==> src/rtl/wb_arbiter_if.sv <==
// Writeback bus between the two writeback sources, the arbiter and the register file write port.
// The conflict_cnt signal exists only when WB_ARBITER_STATS_EN is defined.
interface wb_arbiter_if #(
    parameter int DATA_W = 64,
    parameter int ADDR_W = 5
);
    logic              req0_valid;
    logic [ADDR_W-1:0] req0_addr;
    logic [DATA_W-1:0] req0_data;
    logic              req0_ready;
    logic              req1_valid;
    logic [ADDR_W-1:0] req1_addr;
    logic [DATA_W-1:0] req1_data;
    logic              req1_ready;
    logic              wr_stall;
    logic              wr_en;
    logic [ADDR_W-1:0] wr_addr;
    logic [DATA_W-1:0] wr_data;
`ifdef WB_ARBITER_STATS_EN
    logic [15:0]       conflict_cnt;
`endif

    modport slave (
`ifdef WB_ARBITER_STATS_EN
        output conflict_cnt,
`endif
        input  req0_valid, req0_addr, req0_data,
        output req0_ready,
        input  req1_valid, req1_addr, req1_data,
        output req1_ready,
        input  wr_stall,
        output wr_en, wr_addr, wr_data
    );

    modport master (
`ifdef WB_ARBITER_STATS_EN
        input  conflict_cnt,
`endif
        output req0_valid, req0_addr, req0_data,
        input  req0_ready,
        output req1_valid, req1_addr, req1_data,
        input  req1_ready,
        output wr_stall,
        input  wr_en, wr_addr, wr_data
    );
endinterface

==> src/rtl/wb_arbiter.sv <==
// Round-robin arbiter sharing the register file write port between ALU and load writeback.
// Define WB_ARBITER_STATS_EN to add the saturating conflict_cnt output.
module wb_arbiter #(
    parameter int DATA_W = 64,
    parameter int ADDR_W = 5
) (
    input  logic         clk,
    input  logic         rst_n,
    wb_arbiter_if.slave  bus
);

    typedef enum logic {
        PRIO_REQ0 = 1'b0,
        PRIO_REQ1 = 1'b1
    } prio_e;

    prio_e             prio_q, prio_d;
    logic              grant0, grant1;
    logic              wr_en_q, wr_en_d;
    logic [ADDR_W-1:0] wr_addr_q, wr_addr_d;
    logic [DATA_W-1:0] wr_data_q, wr_data_d;

    // Grants are gated by rst_n so both readies drop the moment reset asserts.
    always_comb begin
        // NOTE: every combinational output gets a default first, so no path can infer a latch.
        grant0 = 1'b0;
        grant1 = 1'b0;
        if (rst_n && !bus.wr_stall) begin
            if (bus.req0_valid && bus.req1_valid) begin
                grant0 = (prio_q == PRIO_REQ0);
                grant1 = (prio_q == PRIO_REQ1);
            end else begin
                grant0 = bus.req0_valid;
                grant1 = bus.req1_valid;
            end
        end
    end

    always_comb begin
        prio_d    = prio_q;
        wr_en_d   = 1'b0;
        wr_addr_d = wr_addr_q;
        wr_data_d = wr_data_q;
        // Writes to x0 are accepted and captured, but never strobed into the register file.
        if (grant0) begin
            prio_d    = PRIO_REQ1;
            wr_en_d   = (bus.req0_addr != '0);
            wr_addr_d = bus.req0_addr;
            wr_data_d = bus.req0_data;
        end else if (grant1) begin
            prio_d    = PRIO_REQ0;
            wr_en_d   = (bus.req1_addr != '0);
            wr_addr_d = bus.req1_addr;
            wr_data_d = bus.req1_data;
        end
    end

    always_ff @(posedge clk or negedge rst_n) begin
        if (!rst_n) begin
            prio_q    <= PRIO_REQ0;
            wr_en_q   <= 1'b0;
            wr_addr_q <= '0;
            wr_data_q <= '0;
        end else begin
            // NOTE: non-blocking assignments so every register samples the pre-edge values.
            prio_q    <= prio_d;
            wr_en_q   <= wr_en_d;
            wr_addr_q <= wr_addr_d;
            wr_data_q <= wr_data_d;
        end
    end

    assign bus.req0_ready = grant0;
    assign bus.req1_ready = grant1;
    assign bus.wr_en      = wr_en_q;
    assign bus.wr_addr    = wr_addr_q;
    assign bus.wr_data    = wr_data_q;

`ifdef WB_ARBITER_STATS_EN
    logic [15:0] conflict_cnt_q, conflict_cnt_d;

    always_comb begin
        conflict_cnt_d = conflict_cnt_q;
        if (bus.req0_valid && bus.req1_valid && !bus.wr_stall && conflict_cnt_q != 16'hFFFF) begin
            conflict_cnt_d = conflict_cnt_q + 16'd1;
        end
    end

    always_ff @(posedge clk or negedge rst_n) begin
        if (!rst_n) begin
            conflict_cnt_q <= '0;
        end else begin
            conflict_cnt_q <= conflict_cnt_d;
        end
    end

    assign bus.conflict_cnt = conflict_cnt_q;
`endif

endmodule
==> src/flat_wrapper.sv <==
// flat-port wrapper written by rule: the top's interface ports become plain ports
module wb_arbiter_flat 
#(
    parameter int DATA_W = 64,
    parameter int ADDR_W = 5
)
  (clk, rst_n, bus_req0_valid, bus_req0_addr, bus_req0_data, bus_req0_ready, bus_req1_valid, bus_req1_addr, bus_req1_data, bus_req1_ready, bus_wr_stall, bus_wr_en, bus_wr_addr, bus_wr_data);
  wb_arbiter_if #(.DATA_W(DATA_W), .ADDR_W(ADDR_W)) bus_i ();
  input  logic clk;
  input  logic rst_n;
  input wire logic [$bits(bus_i.req0_valid)-1:0] bus_req0_valid;
  input wire logic [$bits(bus_i.req0_addr)-1:0] bus_req0_addr;
  input wire logic [$bits(bus_i.req0_data)-1:0] bus_req0_data;
  output wire logic [$bits(bus_i.req0_ready)-1:0] bus_req0_ready;
  input wire logic [$bits(bus_i.req1_valid)-1:0] bus_req1_valid;
  input wire logic [$bits(bus_i.req1_addr)-1:0] bus_req1_addr;
  input wire logic [$bits(bus_i.req1_data)-1:0] bus_req1_data;
  output wire logic [$bits(bus_i.req1_ready)-1:0] bus_req1_ready;
  input wire logic [$bits(bus_i.wr_stall)-1:0] bus_wr_stall;
  output wire logic [$bits(bus_i.wr_en)-1:0] bus_wr_en;
  output wire logic [$bits(bus_i.wr_addr)-1:0] bus_wr_addr;
  output wire logic [$bits(bus_i.wr_data)-1:0] bus_wr_data;
  assign bus_i.req0_valid = bus_req0_valid;
  assign bus_i.req0_addr = bus_req0_addr;
  assign bus_i.req0_data = bus_req0_data;
  assign bus_req0_ready = bus_i.req0_ready;
  assign bus_i.req1_valid = bus_req1_valid;
  assign bus_i.req1_addr = bus_req1_addr;
  assign bus_i.req1_data = bus_req1_data;
  assign bus_req1_ready = bus_i.req1_ready;
  assign bus_i.wr_stall = bus_wr_stall;
  assign bus_wr_en = bus_i.wr_en;
  assign bus_wr_addr = bus_i.wr_addr;
  assign bus_wr_data = bus_i.wr_data;
  wb_arbiter #(.DATA_W(DATA_W), .ADDR_W(ADDR_W)) u_core (.clk(clk), .rst_n(rst_n), .bus(bus_i));
endmodule
==> config.mk <==
export PLATFORM = asap7
export DESIGN_NAME = wb_arbiter_flat
export DESIGN_NICKNAME = d
export VERILOG_FILES = /design/src/rtl/wb_arbiter_if.sv /design/src/rtl/wb_arbiter.sv /design/src/flat_wrapper.sv
export SDC_FILE = /design/constraint.sdc
export NUM_CORES = 1
export LEC_CHECK = 0
export ABC_AREA = 1
export BUFFER_PORTS_ARGS = -buffer_cell BUFx2_ASAP7_75t_R
export CAP_MARGIN = 25
export CORE_UTILIZATION = 40
export CORNER = BC
export CTS_CLUSTER_SIZE = 40
export DETAILED_ROUTE_END_ITERATION = 6
export GPL_TIMING_DRIVEN = 0
export PLACE_DENSITY = 0.67
export SLEW_MARGIN = 20
export SYNTH_ARGS = -nofsm -noshare
export SYNTH_HDL_FRONTEND = slang
export SYNTH_SLANG_ARGS = --single-unit
==> constraint.sdc <==
# times in ps, capacitances in fF
create_clock -name clk -period 400 [get_ports clk]
set_input_delay 0 -clock clk [delete_from_list [all_inputs] [get_ports clk]]
set_output_delay 0 -clock clk [all_outputs]
set_load 1 [all_outputs]
==> results.sh, run 1 <==
export IMPL_power_density_nw_per_um2=9240
export IMPL_hold_violations=18
export IMPL_place_congestion=0.564
export IMPL_syn2layout_area_growth_pct=83.2
export IMPL_grt_start_max_net_pins=32
export IMPL_swShare=0.336
export IMPL_port_buffer_count=214
export IMPL_clkPwrFrac=0.210
export IMPL_setup_violations=0
export IMPL_drive_gt1_frac=0.560
export IMPL_critPathCaptureType="register"
export IMPL_dpl_cell_area_um2=84.9
export IMPL_netlist_area_um2=62.9
export IMPL_synth_cell_type_count=16
export IMPL_tns_ps=0
export IMPL_wl_per_cell_um=1.65
export IMPL_cts_sinks=71
export IMPL_p_seq_frac=0.327
export IMPL_worst_slew_pin_slew_ps=73.8
export IMPL_worstSetupPathType="in2reg"
export IMPL_clk_pin_slew_ps=18
export IMPL_cp_cell_sequence="BUFx2 -> BUFx2 -> BUFx2 -> BUFx2 -> BUFx2 -> BUFx16f -> BUFx16f -> NAND2x1 -> NOR2x1 -> BUFx3 -> INVx4 -> BUFx12f -> BUFx6f -> NOR2x1 -> BUFx2 -> OAI21x1 -> BUFx2"
export IMPL_outcome="finished with violations"
export IMPL_core_um2=155
export IMPL_critPathSlowestCell="NAND2x1"
export IMPL_post_route_period_util=0.660
export IMPL_fin_area_um2=115
export IMPL_final_cells=1252
export IMPL_cp_startpoint="rst_n"
export IMPL_grt_use_total=0.105
export IMPL_rsz0062_at_grt="no"
export IMPL_r2r_start="u_core.prio_q"
export IMPL_cts_root_buffer="BUFx4"
export IMPL_rows=46
export IMPL_die_w_um=14.5
export IMPL_drv_slew=0
export IMPL_violations="negative hold slack"
export IMPL_final_seq_area_um2=26.9
export IMPL_cts_tree="built"
export IMPL_fmax_mhz=3790
export IMPL_peakVddDrop_v=0.00291
export IMPL_post_cts_resized=0
export IMPL_start_kind="input pin"
export IMPL_wl_m4_um=222
export IMPL_multi_input_area_um2=29.9
export IMPL_drv_cap=0
export IMPL_grt_pass1_wl_um=2870
export IMPL_clock_skew_ps=2.17
export IMPL_p_comb_frac=0.463
export IMPL_yosys_warnings=1
export IMPL_cts_buffers=9
export IMPL_yosys_register_bits=71
export IMPL_die_height_um=14.5
export IMPL_start_util=0.406
export IMPL_p_int_w=0.000707
export IMPL_hold_slack_ps=-20.9
export IMPL_pin_count=215
export IMPL_m2Wirelength_um=669
export IMPL_hold_path_startpoint="bus_req1_addr[1]"
export IMPL_max_stage_delay_ps=35
export IMPL_overflow=0
export IMPL_die_area_um2=211
export IMPL_rrSetupSlack_ps=179
export IMPL_nFillCells=706
export IMPL_htree_levels=3
export IMPL_drcViolationCount=0
export IMPL_grt_pass1_vias=6133
export IMPL_clk_latency_ps=46
export IMPL_dp_cells=849
export IMPL_fin_crit_ps=264
export IMPL_drt_iter0_markers=139
export IMPL_p_sw_w=0.000357
export IMPL_crit_fanout=31
export IMPL_vias=7078
export IMPL_worst_ep_arrival_time_ps=297
export IMPL_slew_headroom=0.769
export IMPL_post_dp_hpwl_um=1300
export IMPL_avgSynthCellArea_um2=0.133
export IMPL_yosysSeqAreaShare=0.428
export IMPL_power_leakage_nw=60.5
export IMPL_worstHoldPathType="in2reg"
export IMPL_n_antenna_cell=0
export IMPL_ant_nets=0
export IMPL_nNetsFinal=1298
export IMPL_clk_path_buf_depth=2
export IMPL_syn_inst=471
export IMPL_wl_m3_um=1050
export IMPL_cp_required_ps=433
export IMPL_drt_pre_antenna_iters=4
export IMPL_path_common_cell="BUFx2"
export IMPL_routed_wl_um=2070
export IMPL_routed_via_density=5.65
-- placed cells by master (no fill, tap or decap), types with 2 or more instances in the layout --
| cell type | Yosys | layout |
|---|---|---|
| NOR2x1 | 70 | 70 |
| BUFx3 | 6 | 6 |
| OAI21x1 | 74 | 74 |
| NAND2x1 | 72 | 72 |
| TIEHIx1 | 1 | 71 |
| BUFx16f | 0 | 2 |
| BUFx2 | 20 | 621 |
| DFFASRHQNx1 | 71 | 71 |
| OR4x1 | 2 | 2 |
| BUFx4 | 0 | 9 |
| AOI21x1 | 72 | 72 |
| INVx1 | 76 | 76 |
| BUFx6f | 2 | 2 |
| BUFx8 | 0 | 5 |
-- cells by family (layout without fill, tap and decap cells) --
logic type,Yosys count,count (layout),synth area share
AOI/OAI and AO/OA,147,147,0.272
and+or+nand+nor,145,145,0.203
buffers and inverters,107,726,0.0955
DFF,71,71,0.428
other,1,71,0.000696
-- worst paths after layout --
kind	to	cells past startpoint
worst max-delay path	u_core.bus.wr_data[34]	17
worst min-delay path	u_core.bus.wr_addr[1]	4
worst max register to register	u_core.bus.wr_data[34]	10
worst min register to register	u_core.bus.wr_data[29]	4
max in group asynchronous	u_core.prio_q	7
min in group asynchronous	u_core.bus.wr_data[15]	5
-- cell usage after synthesis --
cell,number,area share
TIEHIx1,1,0.00070
DFFASRHQNx1,71,0.43
OAI21x1,74,0.14
BUFx12f,1,0.0042
INVx2,1,0.00093
BUFx6f,2,0.0046
BUFx2,20,0.023
AO21x1,1,0.0014
NAND2x1,72,0.10
INVx4,1,0.0014
BUFx3,6,0.0083
OR4x1,2,0.0032
NOR2x1,70,0.097
NOR3x1,1,0.0026
AOI21x1,72,0.13
INVx1,76,0.053
-- routing by layer --
metal / up-vias / part of all wire / track usage
M2: 3685 / 0.32 / 0.223
M3: 498 / 0.51 / 0.210
M7: - / 0.00048 / 0
M6: 2 / 0 / 0
M4: 132 / 0.11 / 0.0319
M1: 2757 / - / -
M5: 4 / 0.058 / 0.0505
-- flip-flops by register name, indices dropped and copies added (netlist names) --
signal / count
u_core.bus.wr_data: 64
u_core.bus.wr_addr: 5
u_core.bus.wr_en: 1
u_core.prio_q: 1
-- stage by stage --
step           total power [W]   util  worst slack (ps)  hold slack, ps
2_1_floorplan         0.000570      -               224           -16.9
3_3_place_gp          0.000707  0.544               101            15.5
3_5_place_dp          0.000712  0.548               152            9.99
4_1_cts               0.000997  0.645               158           -35.3
5_1_grt                0.00110  0.743               129           -22.7
6_report               0.00106  0.743               136           -20.9
-- cell type report --
cell class | instances | area share
clock buffers | 15 | 0.0176
inverters | 78 | 0.0301
repair buffers | 603 | 0.386
plain buffers | 29 | 0.0220
tie cells | 71 | 0.0270
well taps | 92 | 0.0233
clock inverters | 1 | 0.000633
multi-input cells | 292 | 0.260
flip-flops and latches | 71 | 0.234
-- power groups by stage --
| stage | Clock [W] | Combinational (W) | Sequential [W] |
|---|---|---|---|
| 6_report | 0.000224 | 0.000493 | 0.000348 |
| 5_1_grt | 0.000233 | 0.000517 | 0.000350 |
| 4_1_cts | 0.000225 | 0.000425 | 0.000347 |
| 3_5_place_dp | 0 | 0.000359 | 0.000353 |
| 3_3_place_gp | 0 | 0.000353 | 0.000353 |
| 2_1_floorplan | 0 | 0.000219 | 0.000351 |
-- worst max-delay path: cells and delay by family --
| family | cells | cell delay (ps) |
|---|---|---|
| buffers and inverters | 13 | 201 |
| and+or+nand+nor | 3 | 60 |
| AOI/OAI and AO/OA | 1 | 8 |
-- timing repair --
| action | 4_1_cts | 5_1_grt |
|---|---|---|
| setup buffers | 0 | 0 |
| hold buffers | 177 | 210 |
| hold endpoints to repair | 111 | 70 |
(Power assumes the default switching activity.)
==> run 2, diff against run 1 <==
clock period = 249 ps   (was 400 ps; I/O delays follow)
==> results.sh, run 2 (synthesis results as in run 1) <==
export IMPL_hold_path_startpoint="bus_req1_data[40]"
export IMPL_rsz0062_at_grt="no"
export IMPL_max_stage_delay_ps=22
export IMPL_crit_buf_inv=13
export IMPL_htree_levels=3
export IMPL_largest_reg_flops=64
export IMPL_core_um2=155
export IMPL_ant_nets=0
export IMPL_die_w_um=14.5
export IMPL_cts_tree="built"
export IMPL_clock_skew_ps=3.06
export IMPL_drcViolationCount=0
export IMPL_fmax_mhz=4180
export IMPL_pin_count=215
export IMPL_r2r_start="u_core.prio_q"
export IMPL_cp_startpoint="rst_n"
export IMPL_critPathSlowestCell="BUFx3"
export IMPL_drt_pre_antenna_iters=4
export IMPL_nNetsFinal=1296
export IMPL_postCtsSetupBuffers=0
export IMPL_ff2ff_path_depth=10
export IMPL_clk_latency_ps=47
export IMPL_place_ws_ps=0.794
export IMPL_clk_path_buf_depth=2
export IMPL_rows=46
export IMPL_hold_path_cell_count=3
export IMPL_nFillCells=713
export IMPL_cts_buffers=9
export IMPL_start_util=0.406
export IMPL_routed_wl_um=2090
export IMPL_final_seq_area_um2=26.9
export IMPL_cts_root_buffer="BUFx4"
export IMPL_clk_pin_slew_ps=16
export IMPL_setup_violations=0
export IMPL_grt_use_total=0.105
export IMPL_vias=7050
export IMPL_setup_slack_ps=9.66
export IMPL_worst_slew_pin_slew_ps=74.1
export IMPL_syn2layout_area_growth_pct=83.0
export IMPL_n_antenna_cell=0
export IMPL_worstHoldPathType="in2reg"
export IMPL_path_common_cell="BUFx2"
export IMPL_worstSetupPathType="in2reg"
export IMPL_slew_headroom=0.769
export IMPL_die_height_um=14.5
export IMPL_hold_violations=21
export IMPL_mostFrequentLayoutCell="BUFx2"
export IMPL_grt_pass1_wl_um=2880
export IMPL_drv_slew=0
export IMPL_fin_crit_ps=239
export IMPL_power_leakage_nw=60.8
export IMPL_grt_pass1_vias=6151
export IMPL_place_congestion=0.564
export IMPL_post_dp_hpwl_um=1300
export IMPL_drv_cap=0
export IMPL_violations="negative hold slack"
export IMPL_grt_start_max_net_pins=32
export IMPL_crit_family="buffers and inverters"
export IMPL_cts_sinks=71
export IMPL_final_cell_mix="BUFx2 (619), INVx1 (76), OAI21x1 (74), AOI21x1 (72)"
export IMPL_overflow=0
export IMPL_post_route_period_util=0.961
export IMPL_power_density_nw_per_um2=14800
export IMPL_outcome="finished with violations"
export IMPL_peakVddDrop_v=0.00451
export IMPL_cp_required_ps=283
export IMPL_hold_slack_ps=-33.0
export IMPL_crit_cells=17
export IMPL_cp_cell_sequence="BUFx2 -> BUFx2 -> BUFx2 -> BUFx2 -> BUFx2 -> BUFx16f -> BUFx16f -> NAND2x2 -> NOR2x1 -> BUFx3 -> INVx4 -> BUFx12f -> BUFx6f -> NOR2x1 -> BUFx2 -> OAI21x1 -> BUFx2"
export IMPL_wl_per_cell_um=1.67
export IMPL_crit_fanout=31
export IMPL_multi_input_area_um2=30.0
export IMPL_critPathCaptureType="register"
export IMPL_port_buffer_count=214
export IMPL_routed_via_density=5.64
export IMPL_die_area_um2=211
export IMPL_drive_gt1_frac=0.560
export IMPL_start_kind="input pin"
export IMPL_worst_ep_arrival_time_ps=273
export IMPL_drt_iter0_markers=103
export IMPL_fin_util=0.743
## run 2: changes by cell type in the layout (fill, tap and decap cells not counted), sizes merged
| cell | delta |
|---|---|
| BUF | -2 |
## run 2: worst paths after layout
kind / to / slack [ps]
hold reg to reg: u_core.bus.wr_data[30] / 52
min in group asynchronous: u_core.bus.wr_data[15] / 4
setup / recovery: u_core.bus.wr_data[44] / 10
hold / removal: u_core.bus.wr_data[40] / -33
setup reg to reg: u_core.bus.wr_data[44] / 28
max in group asynchronous: u_core.bus.wr_data[47] / 193
## run 2: layout make-up
cell class,instances,share of cell area
clock buffers,15,0.0176
repair buffers,601,0.385
flip-flops and latches,71,0.234
plain buffers,29,0.0220
clock inverters,1,0.000633
multi-input cells,292,0.260
inverters,78,0.0302
tie cells,71,0.0270
well taps,92,0.0233
## run 2: routing by layer
metal	vias up	global-route usage	wire [um]
M7	-	0	0
M6	0	0	0
M5	2	0.0505	117
M4	125	0.0319	222
M3	481	0.212	1090
M2	3689	0.221	667
M1	2753	-	-
## run 2: worst register-to-register path, stage delays in order, from the launching register on
cell and delay, ps:
DFFASRHQNx1 52, OAI21x1 24, NOR2x1 11, BUFx3 22, INVx4 13, BUFx12f 17, BUFx6f 20, NOR2x1 12
BUFx2 16, OAI21x1 9, BUFx2 14
## run 2: what timing repair did
item,CTS,global route
endpoints found under the setup margin,0,10
endpoints found under the hold margin,111,70
gates resized for setup,0,1
hold buffers,176,209
## run 2: where the power goes
| group | internal, W | switching [W] |
|---|---|---|
| sequential | 0.000525 | 0.0000333 |
| clock | 0.000205 | 0.000156 |
| combinational | 0.000403 | 0.000385 |
| total | 0.00113 | 0.000575 |
## run 2: per-stage QoR
stage	setup TNS, ps	hold WS [ps]	power (W)	area (um2)	cells
after global routing	0	-34.2	0.00176	115	1250
after CTS	0	-35.5	0.00160	99.8	1041
after floorplan	0	-16.9	0.000915	65.9	541
after global placement	-3060	15.5	0.00114	84.2	847
after detailed placement	0	9.99	0.00114	84.9	849
final	0	-33.0	0.00171	115	1250
